===== config.mk =====
export PLATFORM = asap7
export DESIGN_NAME = matrix_stream_host
export DESIGN_NICKNAME = d
export VERILOG_FILES = /design/src/rtl/matrix_stream_host.sv
export SDC_FILE = /design/constraint.sdc
export NUM_CORES = 1
export LEC_CHECK = 0
export ABC_AREA = 1
export ABC_CLOCK_PERIOD_IN_PS = 2350
export BUFFER_PORTS_ARGS = -buffer_cell BUFx2_ASAP7_75t_R
export CAP_MARGIN = 20
export CORE_UTILIZATION = 55
export CORNER = BC
export CTS_CLUSTER_SIZE = 40
export DETAILED_ROUTE_END_ITERATION = 8
export PLACE_DENSITY = 0.87
export SLEW_MARGIN = 20
export SYNTH_ARGS = -nofsm -noshare
export SYNTH_HDL_FRONTEND = slang
export SYNTH_SLANG_ARGS = --single-unit

===== constraint.sdc =====
# times in ps, capacitances in fF
create_clock -name clk -period 2350 [get_ports clk]
set_input_delay 705 -clock clk [delete_from_list [all_inputs] [get_ports clk]]
set_output_delay 705 -clock clk [all_outputs]
set_load 2 [all_outputs]

===== src/rtl/matrix_stream_host.sv =====
// Streams two 4x4 byte matrices into a multiplier, waits for its result and
// streams the 16 result elements back out row-major, with a done-timeout guard.
module matrix_stream_host #(
    parameter int DONE_TIMEOUT = 1024
) (
    input  logic         clk,
    input  logic         rst,
    input  logic         in_valid,
    output logic         in_ready,
    input  logic [7:0]   in_data,
    output logic [127:0] mm_a,
    output logic [127:0] mm_b,
    output logic         mm_start,
    input  logic         mm_done,
    input  logic [255:0] mm_c,
    output logic         out_valid,
    input  logic         out_ready,
    output logic [15:0]  out_data,
    output logic         out_last,
    output logic         timeout_err
);

    typedef enum logic [1:0] {LOAD, START, WAIT, UNLOAD} state_t;

    localparam logic [15:0] WLAST = 16'(DONE_TIMEOUT - 1);

    state_t            state, state_nxt;
    logic [15:0][7:0]  a_q, b_q;
    logic [15:0][15:0] res_q;
    logic [4:0]        bidx;
    logic [3:0]        oidx;
    logic [15:0]       wcnt;

    assign mm_a = a_q;
    assign mm_b = b_q;

    always_ff @(posedge clk or posedge rst) begin
        if (rst) state <= LOAD;
        else     state <= state_nxt;
    end

    always_comb begin
        state_nxt = state;
        unique case (state)
            LOAD:    if (in_valid && bidx == 5'd31) state_nxt = START;
            START:   state_nxt = WAIT;
            WAIT:    if (mm_done) state_nxt = UNLOAD;
                     else if (wcnt == WLAST) state_nxt = LOAD;
            UNLOAD:  if (out_ready && oidx == 4'd15) state_nxt = LOAD;
            default: state_nxt = LOAD;
        endcase
    end

    // out_data is forced to zero outside UNLOAD so idle output stays quiet
    always_comb begin
        in_ready  = 1'b0;
        out_valid = 1'b0;
        out_last  = 1'b0;
        out_data  = '0;
        unique case (state)
            LOAD:   in_ready = 1'b1;
            UNLOAD: begin
                out_valid = 1'b1;
                out_data  = res_q[oidx];
                out_last  = (oidx == 4'd15);
            end
            default: ;
        endcase
    end

    always_ff @(posedge clk or posedge rst) begin
        if (rst) begin
            a_q         <= '0;
            b_q         <= '0;
            res_q       <= '0;
            bidx        <= '0;
            oidx        <= '0;
            wcnt        <= '0;
            mm_start    <= 1'b0;
            timeout_err <= 1'b0;
        end else begin
            mm_start <= (state_nxt == START);
            unique case (state)
                LOAD: if (in_valid) begin
                    if (bidx[4]) b_q[bidx[3:0]] <= in_data;
                    else         a_q[bidx[3:0]] <= in_data;
                    bidx <= bidx + 5'd1;
                end
                START: wcnt <= '0;
                // done wins over the timeout on the final count
                WAIT: if (mm_done) begin
                    res_q <= mm_c;
                    oidx  <= '0;
                end else if (wcnt == WLAST) begin
                    timeout_err <= 1'b1;
                    bidx        <= '0;
                end else begin
                    wcnt <= wcnt + 16'd1;
                end
                UNLOAD: if (out_ready) oidx <= oidx + 4'd1;
                default: ;
            endcase
        end
    end

endmodule

==> results of run 1 <==
## area by class of cell
| class | instances | area share (%) |
|---|---|---|
| inverter | 309 | 2.96 |
| multi-input combinational | 1693 | 33.6 |
| tie | 541 | 5.15 |
| tap | 243 | 1.54 |
| clock inverter | 9 | 0.210 |
| sequential | 541 | 44.7 |
| timing repair buffer | 572 | 9.47 |
| clock buffer | 40 | 2.36 |
## worst max-delay path by stage
| stage | depth (start not counted) | startpoint | slack [ps] | to |
|---|---|---|---|---|
| CTS | 9 | oidx[0]$_DFFE_PP0P_ | 1180 | out_data[5] |
| global route | 9 | oidx[0]$_DFFE_PP0P_ | 1103 | out_data[5] |
| detailed placement | 9 | oidx[0]$_DFFE_PP0P_ | 1263 | out_data[5] |
| global placement | 9 | oidx[0]$_DFFE_PP0P_ | 1268 | out_data[10] |
| finish | 9 | oidx[0]$_DFFE_PP0P_ | 1105 | out_data[10] |
| floorplan | 1 | rst | 603 | bidx[0]$_DFFE_PP0P_ |
## synth_stat cells, drive strengths merged
library cell	n	area, sq um
AND2	65	5.74
AND3	19	1.66
AO21	693	60.6
AO221	1	0.146
AOI21	92	10.7
AOI211	2	0.350
AOI22	3	0.437
BUF	175	14.0
DFFASRHQN	541	205
INV	309	13.5
NAND2	192	18.1
NAND3	5	0.802
NOR2	558	48.9
NOR3	5	0.802
OA21	52	5.31
OAI21	4	0.467
OAI22	1	0.146
TIEHI	1	0.0437
XOR2	1	0.160
## state kept, by name, summed over array words and instances, names as in the netlist
signal       flops
res_q          256
mm_a           128
mm_start         1
wcnt            16
mm_b           128
state            2
bidx             5
oidx             4
timeout_err      1
## routing by layer
layer	up-vias	global-route usage (%)	part of all wire, %	wire, um
M1	9967	-	-	-
M2	15000	32.6	30	2860
M3	2632	26.7	47	4460
M4	317	5.15	19	1780
M5	10	2.30	2.9	276
M6	0	0.188	0.15	14
M7	-	0	0	0
## power groups by stage
stage          sequential (W)  clock [W]  combinational [W]
2_1_floorplan        0.000553          0           0.000538
3_3_place_gp         0.000558          0           0.000645
3_5_place_dp         0.000558          0           0.000652
4_1_cts              0.000553   0.000255           0.000655
5_1_grt              0.000558   0.000264           0.000688
6_report             0.000553   0.000255           0.000662
## per-stage QoR
step                      worst slack [ps]  hold slack (ps)  util [%]  total power, W
after floorplan                        603             36.0         -         0.00109
after global placement                1268             37.6      64.3         0.00120
after detailed placement              1263             38.5      64.4         0.00121
after CTS                             1180             38.7      66.1         0.00146
after global routing                  1103             39.9      66.3         0.00151
final                                 1105             38.8      66.3         0.00147
## critical path, cell delays in order (launching register included)
cell         delay, ps
DFFASRHQNx1         43
BUFx6f              36
INVx3               90
BUFx3               68
AND2x2              40
OA21x2              18
AOI21x1             10
NAND2x1             12
AOI21x1             11
BUFx2               21
## logic make-up (layout without fill, tap and decap cells)
| family | count (synthesis) | count (layout) |
|---|---|---|
| flip-flops | 541 | 541 |
| other | 1 | 541 |
| XOR/XNOR | 1 | 1 |
| AND/OR/NAND/NOR | 844 | 844 |
| AO/OA/AOI/OAI | 848 | 848 |
| buffers and inverters | 484 | 930 |
==> qor.csv, run 1 <==
metric,value,unit
yosysSeqAreaShare,53.0,%
drc,0,
final_cell_mix,"693 x AO21x1, 555 x NOR2x1, 547 x BUFx2, 541 x DFFASRHQNx1, 541 x TIEHIx1",
worst-setup-path-type,reg2out,
synth-adder-area-share,0,%
drive_above_1_share,20.7,%
diodes,0,
ys_ff_latch,541,
r2r_cells,9,
clockBufferDepth,3,
instances_no_fill,3948,
via_count,27900,
final_area,459,sq um
holdPathStages,1,
drtIter0Drc,999,
fillers,3418,
rsz0062_at_grt,false,
fin_skew,8.09,ps
pwr-share-clk,17.3,%
start_util,55.8,%
drv_slew,0,
nNetsFinal,3955,
grt_overflow,0,
wirelength,9390,um
tritoncts,built,
seq_area,205,sq um
layout_commonest_cell,AO21x1,
die_h,28.5,um
drv_cap,0,
r2r_end,res_q[107]$_DFFE_PP0P_,
finalHoldViolCount,0,
rows,97,
intPower,0.000915,W
numCtsBuffers,28,
tightest_slew,311,ps
cts_setup_buffers,0,
syn2layout_area_growth,18.6,%
placed_cells,3896,
critPathCaptureType,output pin,
dieArea,814,sq um
seqPwrFrac,37.6,%
synth_comb_area_leader,compound AO/OA/AOI/OAI gates,
synthCells,2719,
required,1645,ps
setup_violations,0,
grt_pass1_wl,14200,um
hp-class,reg2reg,
synthXorXnorAreaFrac,0.0414,%
hold_end,timeout_err$_DFFE_PP0P_,
cp_data_arrival_time,540,ps
synth_warnings,1,
multi_input_area,154,sq um
fmax,803,MHz
hp-start,timeout_err$_DFFE_PP0P_,
clk_pin_slew,16,ps
path_max_fanout,130,
antenna_left,0,
p_sw_share,37.7,%
die_x,28.5,um
avgSynthCellArea,0.142,sq um
cts_sinks,541,
powerDensity,3200,nW/um^2
synth-compound-area-share,20.2,%
grt_pass1_vias,24900,
p_comb_share,45.0,%
grtUsageTotal,13.5,%
cp-start-kind,flip-flop,
vias_per_cell,7.08,
postCtsResizedCells,0,
cts_hold_buf,0,
drt_pass1_iterations,4,
outcome,"finished, final reports clean",
irDropWorstVdd,1440,uV
fin_crit_sh,53.0,%
place.detailed.hpwl,6780,um
ys_types,26,
min_period,1245,ps
reg2reg_from,state[0]$_DFF_PP0_,
coreArea,693,sq um
syn_area,387,sq um
p_leak,210,nW
insertion_delay,77,ps
reg2reg_slack,1767,ps
yosys.area_share.simple,19.6,%
routabilityCongestion,0.604,
power.switching,0.000555,W
portBuffers,545,
cts_root_buf,BUFx8,
pin_count,546,
place_area,446,sq um
htreeDepth,1,
slew_headroom,2.71,%
final.setup.tns,0,ps
grt_start_max_net_pins,141,
wire_per_inst,2.38,um
No activity file was read; power rests on OpenSTA's default activity.
==> run 2: changes to the inputs <==
--- a/config.mk
+++ b/config.mk
@@ -6,7 +6,7 @@
 export NUM_CORES = 1
 export LEC_CHECK = 0
 export ABC_AREA = 1
-export ABC_CLOCK_PERIOD_IN_PS = 2350
+export ABC_CLOCK_PERIOD_IN_PS = 1305
 export BUFFER_PORTS_ARGS = -buffer_cell BUFx2_ASAP7_75t_R
 export CAP_MARGIN = 20
 export CORE_UTILIZATION = 55
==> constraint.sdc (replaced) <==
# times in ps, capacitances in fF
create_clock -name clk -period 1305 [get_ports clk]
set_input_delay 391.5 -clock clk [delete_from_list [all_inputs] [get_ports clk]]
set_output_delay 391.5 -clock clk [all_outputs]
set_load 2 [all_outputs]
==> qor.csv, run 2 (synthesized netlist as in run 1, its figures left out) <==
metric,value,unit
holdPathStages,1,
outcome,"finished, final reports clean",
fin_skew,9.93,ps
placed_cells,3895,
setup_violations,0,
p_comb_share,45.0,%
antenna_left,0,
clockBufferDepth,3,
min_period,780,ps
htreeDepth,1,
grt_pass1_vias,24700,
finalPower,0.00266,W
power.switching,0.00101,W
layout_commonest_cell,AO21x1,
coreArea,693,sq um
path_max_fanout,19,
drtIter0Drc,1038,
vias_per_cell,7.06,
seqPwrFrac,37.3,%
rows,97,
drive_above_1_share,20.7,%
die_x,28.5,um
insertion_delay,81,ps
largest-register,res_q,
wire_per_inst,2.38,um
tightest_slew,284,ps
hp-class,reg2reg,
irDropWorstVdd,2100,uV
nNetsFinal,3953,
hp-start,timeout_err$_DFFE_PP0P_,
drc,0,
critPathCaptureType,output pin,
cp-start-kind,flip-flop,
fillers,3328,
drt_pass1_iterations,4,
reg2reg_from,state[0]$_DFF_PP0_,
dieArea,814,sq um
diodes,0,
required,914,ps
grt_pass1_wl,14100,um
reg2reg_slack,781,ps
powerDensity,5790,nW/um^2
instances_no_fill,3949,
via_count,27900,
p_sw_share,37.9,%
postCtsResizedCells,0,
cp-startpoint,oidx[3]$_DFFE_PP0P_,
pwr-share-clk,17.6,%
cts_setup_buffers,0,
die_h,28.5,um
cts_sinks,541,
worst-setup-path-type,reg2out,
place.detailed.hpwl,6770,um
grt_start_max_net_pins,130,
final_cell_mix,"693 x AO21x1, 555 x NOR2x1, 546 x BUFx2, 541 x DFFASRHQNx1, 541 x TIEHIx1",
wirelength,9400,um
portBuffers,545,
slew_headroom,11.3,%
routabilityCongestion,0.583,
rsz0062_at_grt,false,
largest_reg_flops,256,
drv_slew,0,
tritoncts,built,
finalHoldViolCount,0,
cts_root_buf,BUFx8,
intPower,0.00165,W
clk_pin_slew,16,ps
final.setup.tns,0,ps
numCtsBuffers,28,
hold_slack,38.4,ps
start_util,55.8,%
pin_count,546,
drv_cap,0,
grtUsageTotal,13.5,%
fmax,1280,MHz
cts_hold_buf,0,
fin_crit_sh,59.8,%
r2r_cells,6,
syn2layout_area_growth,18.6,%
hold_end,timeout_err$_DFFE_PP0P_,
p_leak,210,nW
grt_overflow,0,
r2r_end,res_q[206]$_DFFE_PP0P_,
cp_data_arrival_time,389,ps
==> run 2: cell count changes in the layout (fill, tap and decap cells not counted), sizes merged <==
cell,delta
INV,+4
BUF,-3
==> run 2: worst max-delay path by stage <==
stage	endpoint	depth (start not counted)
CTS	out_data[11]	5
detailed placement	res_q[126]$_DFFE_PP0P_	7
finish	out_data[11]	5
floorplan	bidx[0]$_DFFE_PP0P_	1
global route	out_data[11]	5
global placement	res_q[113]$_DFFE_PP0P_	7
==> run 2: per-layer routing <==
layer	share of wire, %	GRT usage [%]	vias to the layer above	wire (um)
M6	0.021	0	0	2
M4	19	5.49	299	1750
M1	-	-	9966	-
M3	48	26.5	2595	4470
M2	31	32.0	15000	2880
M7	0	0	-	0
M5	3.2	2.64	6	299
==> run 2: area by class of cell <==
class	instances	area, sq um	share of cell area, %
Sequential cell	541	205	44.7
Multi-Input combinational cell	1693	154	33.6
Timing Repair Buffer	570	42.9	9.35
Tie cell	541	23.7	5.15
Inverter	309	13.6	2.97
Clock buffer	39	10.8	2.35
Tap cell	243	7.09	1.54
Clock inverter	13	1.43	0.311
==> run 2: through the flow <==
step	utilization (%)	cell area, sq um	setup WS, ps
final	66.2	459	525
after floorplan	-	411	394
after global placement	64.4	446	593
after detailed placement	64.4	446	594
after global routing	66.2	459	513
after CTS	66.1	458	523
==> run 2: critical path: stages, from the launching register on <==
cell and delay [ps]:
DFFASRHQNx1 113, INVx1 112, AOI21x1 30, NAND2x1 11, AOI21x1 11, BUFx2 21
==> run 2: power groups by stage <==
stage / Clock, W / Sequential (W) / Combinational, W
4_1_cts: 0.000470 / 0.000992 / 0.00118
6_report: 0.000469 / 0.000992 / 0.00120
3_3_place_gp: 0 / 0.00100 / 0.00116
3_5_place_dp: 0 / 0.00100 / 0.00118
2_1_floorplan: 0 / 0.000985 / 0.000969
5_1_grt: 0.000487 / 0.00100 / 0.00124
==> run 3: changes to the inputs <==
--- a/config.mk
+++ b/config.mk
@@ -6,7 +6,7 @@
 export NUM_CORES = 1
 export LEC_CHECK = 0
 export ABC_AREA = 1
-export ABC_CLOCK_PERIOD_IN_PS = 1305
+export ABC_CLOCK_PERIOD_IN_PS = 800
 export BUFFER_PORTS_ARGS = -buffer_cell BUFx2_ASAP7_75t_R
 export CAP_MARGIN = 20
 export CORE_UTILIZATION = 55
==> constraint.sdc (replaced) <==
# times in ps, capacitances in fF
create_clock -name clk -period 800 [get_ports clk]
set_input_delay 240 -clock clk [delete_from_list [all_inputs] [get_ports clk]]
set_output_delay 240 -clock clk [all_outputs]
set_load 2 [all_outputs]
==> qor.csv, run 3 (synthesized netlist as in run 1, its figures left out) <==
metric,value,unit
fin_skew,10.8,ps
clk_pin_slew,16,ps
gr-usage-m2,32.8,%
r2r_cells,5,
r2r_end,res_q[93]$_DFFE_PP0P_,
die_x,28.5,um
cts_setup_buffers,0,
grt_util_m4,4.79,%
htreeDepth,1,
tritoncts,built,
fin_crit_sh,79.9,%
final.setup.tns,0,ps
outcome,"complete, but fails checks",
reg2reg_from,state[0]$_DFF_PP0_,
hp-class,reg2reg,
violations,max-slew violations,
final_cell_mix,"693 x AO21x1, 555 x NOR2x1, 549 x BUFx2, 541 x DFFASRHQNx1, 541 x TIEHIx1",
grt_pass1_vias,24700,
cts_hold_buf,0,
grtUsageTotal,13.9,%
drtIter0Drc,1042,
finalPower,0.00431,W
min_period,639,ps
via_count,28000,
place_area,447,sq um
hold_end,timeout_err$_DFFE_PP0P_,
antenna_left,0,
insertion_delay,78,ps
drc,0,
nNetsFinal,3956,
p_leak,210,nW
place.detailed.hpwl,7160,um
layout_commonest_cell,AO21x1,
irDropWorstVdd,3770,uV
rsz0062_at_grt,false,
setup_violations,0,
vias_per_cell,7.10,
grt_pass1_wl,14500,um
pin_count,546,
finalHoldViolCount,0,
syn2layout_area_growth,18.6,%
postCtsResizedCells,0,
slew_headroom,-5.75,%
die_h,28.5,um
grt_use_m3,27.7,%
top_usage_layer,M2,
reg2reg_slack,369,ps
final_area,459,sq um
grt_overflow,0,
required,560,ps
cts_root_buf,BUFx8,
holdPathStages,1,
drv_slew,19,
powerDensity,9400,nW/um^2
hp-start,timeout_err$_DFFE_PP0P_,
fmax,1560,MHz
clockBufferDepth,3,
start_util,55.8,%
cts_sinks,541,
path_max_fanout,129,
drive_above_1_share,20.8,%
largest_reg_flops,256,
cp-start-kind,flip-flop,
diodes,0,
numCtsBuffers,27,
worst_slack,161,ps
portBuffers,545,
rows,97,
wirelength,9730,um
wire_per_inst,2.46,um
dieArea,814,sq um
routabilityCongestion,0.587,
worst-setup-path-type,reg2out,
hold_slack,39.0,ps
cp_data_arrival_time,399,ps
drt_pass1_iterations,4,
tightest_slew,338,ps
drv_cap,0,
critPathCaptureType,output pin,
coreArea,693,sq um
place_worst_setup_slack,255,ps
grt_start_max_net_pins,136,
largest-register,res_q,
run 3: cell count changes in the layout (fill, tap and decap cells not counted):
| cell | change |
|---|---|
| INVx4 | +2 |
| CKINVDCx6p67 | +1 |
| BUFx2 | +3 |
| INVx5 | -1 |
| INVx8 | +1 |
| BUFx8 | -2 |
| BUFx3 | +2 |
| BUFx10 | +1 |
| BUFx6f | -1 |
| BUFx12 | -4 |
run 3: critical path: stages (launching register included):
cell,delay [ps]
DFFASRHQNx1,51
BUFx6f,32
AO21x1,52
AO21x1,23
AOI21x1,12
NAND2x1,14
AOI21x1,12
BUFx2,21
run 3: per-layer routing:
layer / up-vias / wire length (um)
M1: 9971 / -
M2: 15000 / 2910
M3: 2727 / 4660
M4: 334 / 1750
M5: 6 / 412
M6: 0 / 4
M7: - / 0
run 3: layout make-up:
class	count	area, sq um
fill	3323	234
tap	243	7.09
clock inverter	16	2.00
tie	541	23.7
clock buffer	34	9.10
multi-input combinational	1693	154
sequential	541	205
timing repair buffer	574	43.8
inverter	309	13.6
run 3: report_power, final:
| group | internal (W) | total, W | leakage (nW) | switching, W |
|---|---|---|---|---|
| sequential | 0.00137 | 0.00162 | 58.3 | 0.000252 |
| combinational | 0.000934 | 0.00199 | 141 | 0.00105 |
| clock | 0.000336 | 0.000706 | 10.2 | 0.000370 |
run 3: worst max path at each step:
stage | from | end | slack (ps) | depth (start not counted)
after floorplan | rst | bidx[0]$_DFFE_PP0P_ | 41 | 1
final | oidx[0]$_DFFE_PP0P_ | out_data[7] | 161 | 7
after detailed placement | oidx[3]$_DFFE_PP0P_ | out_data[4] | 255 | 5
after CTS | oidx[3]$_DFFE_PP0P_ | out_data[4] | 173 | 5
after global routing | oidx[3]$_DFFE_PP0P_ | out_data[11] | 157 | 5
after global placement | oidx[3]$_DFFE_PP0P_ | out_data[9] | 259 | 5
run 3: per-stage QoR:
stage                     utilization [%]  std cells
after floorplan                         -       3259
after global placement               64.4       3896
after detailed placement             64.5       3898
after CTS                            66.1       3948
after global routing                 66.2       3951
final                                66.2       3951
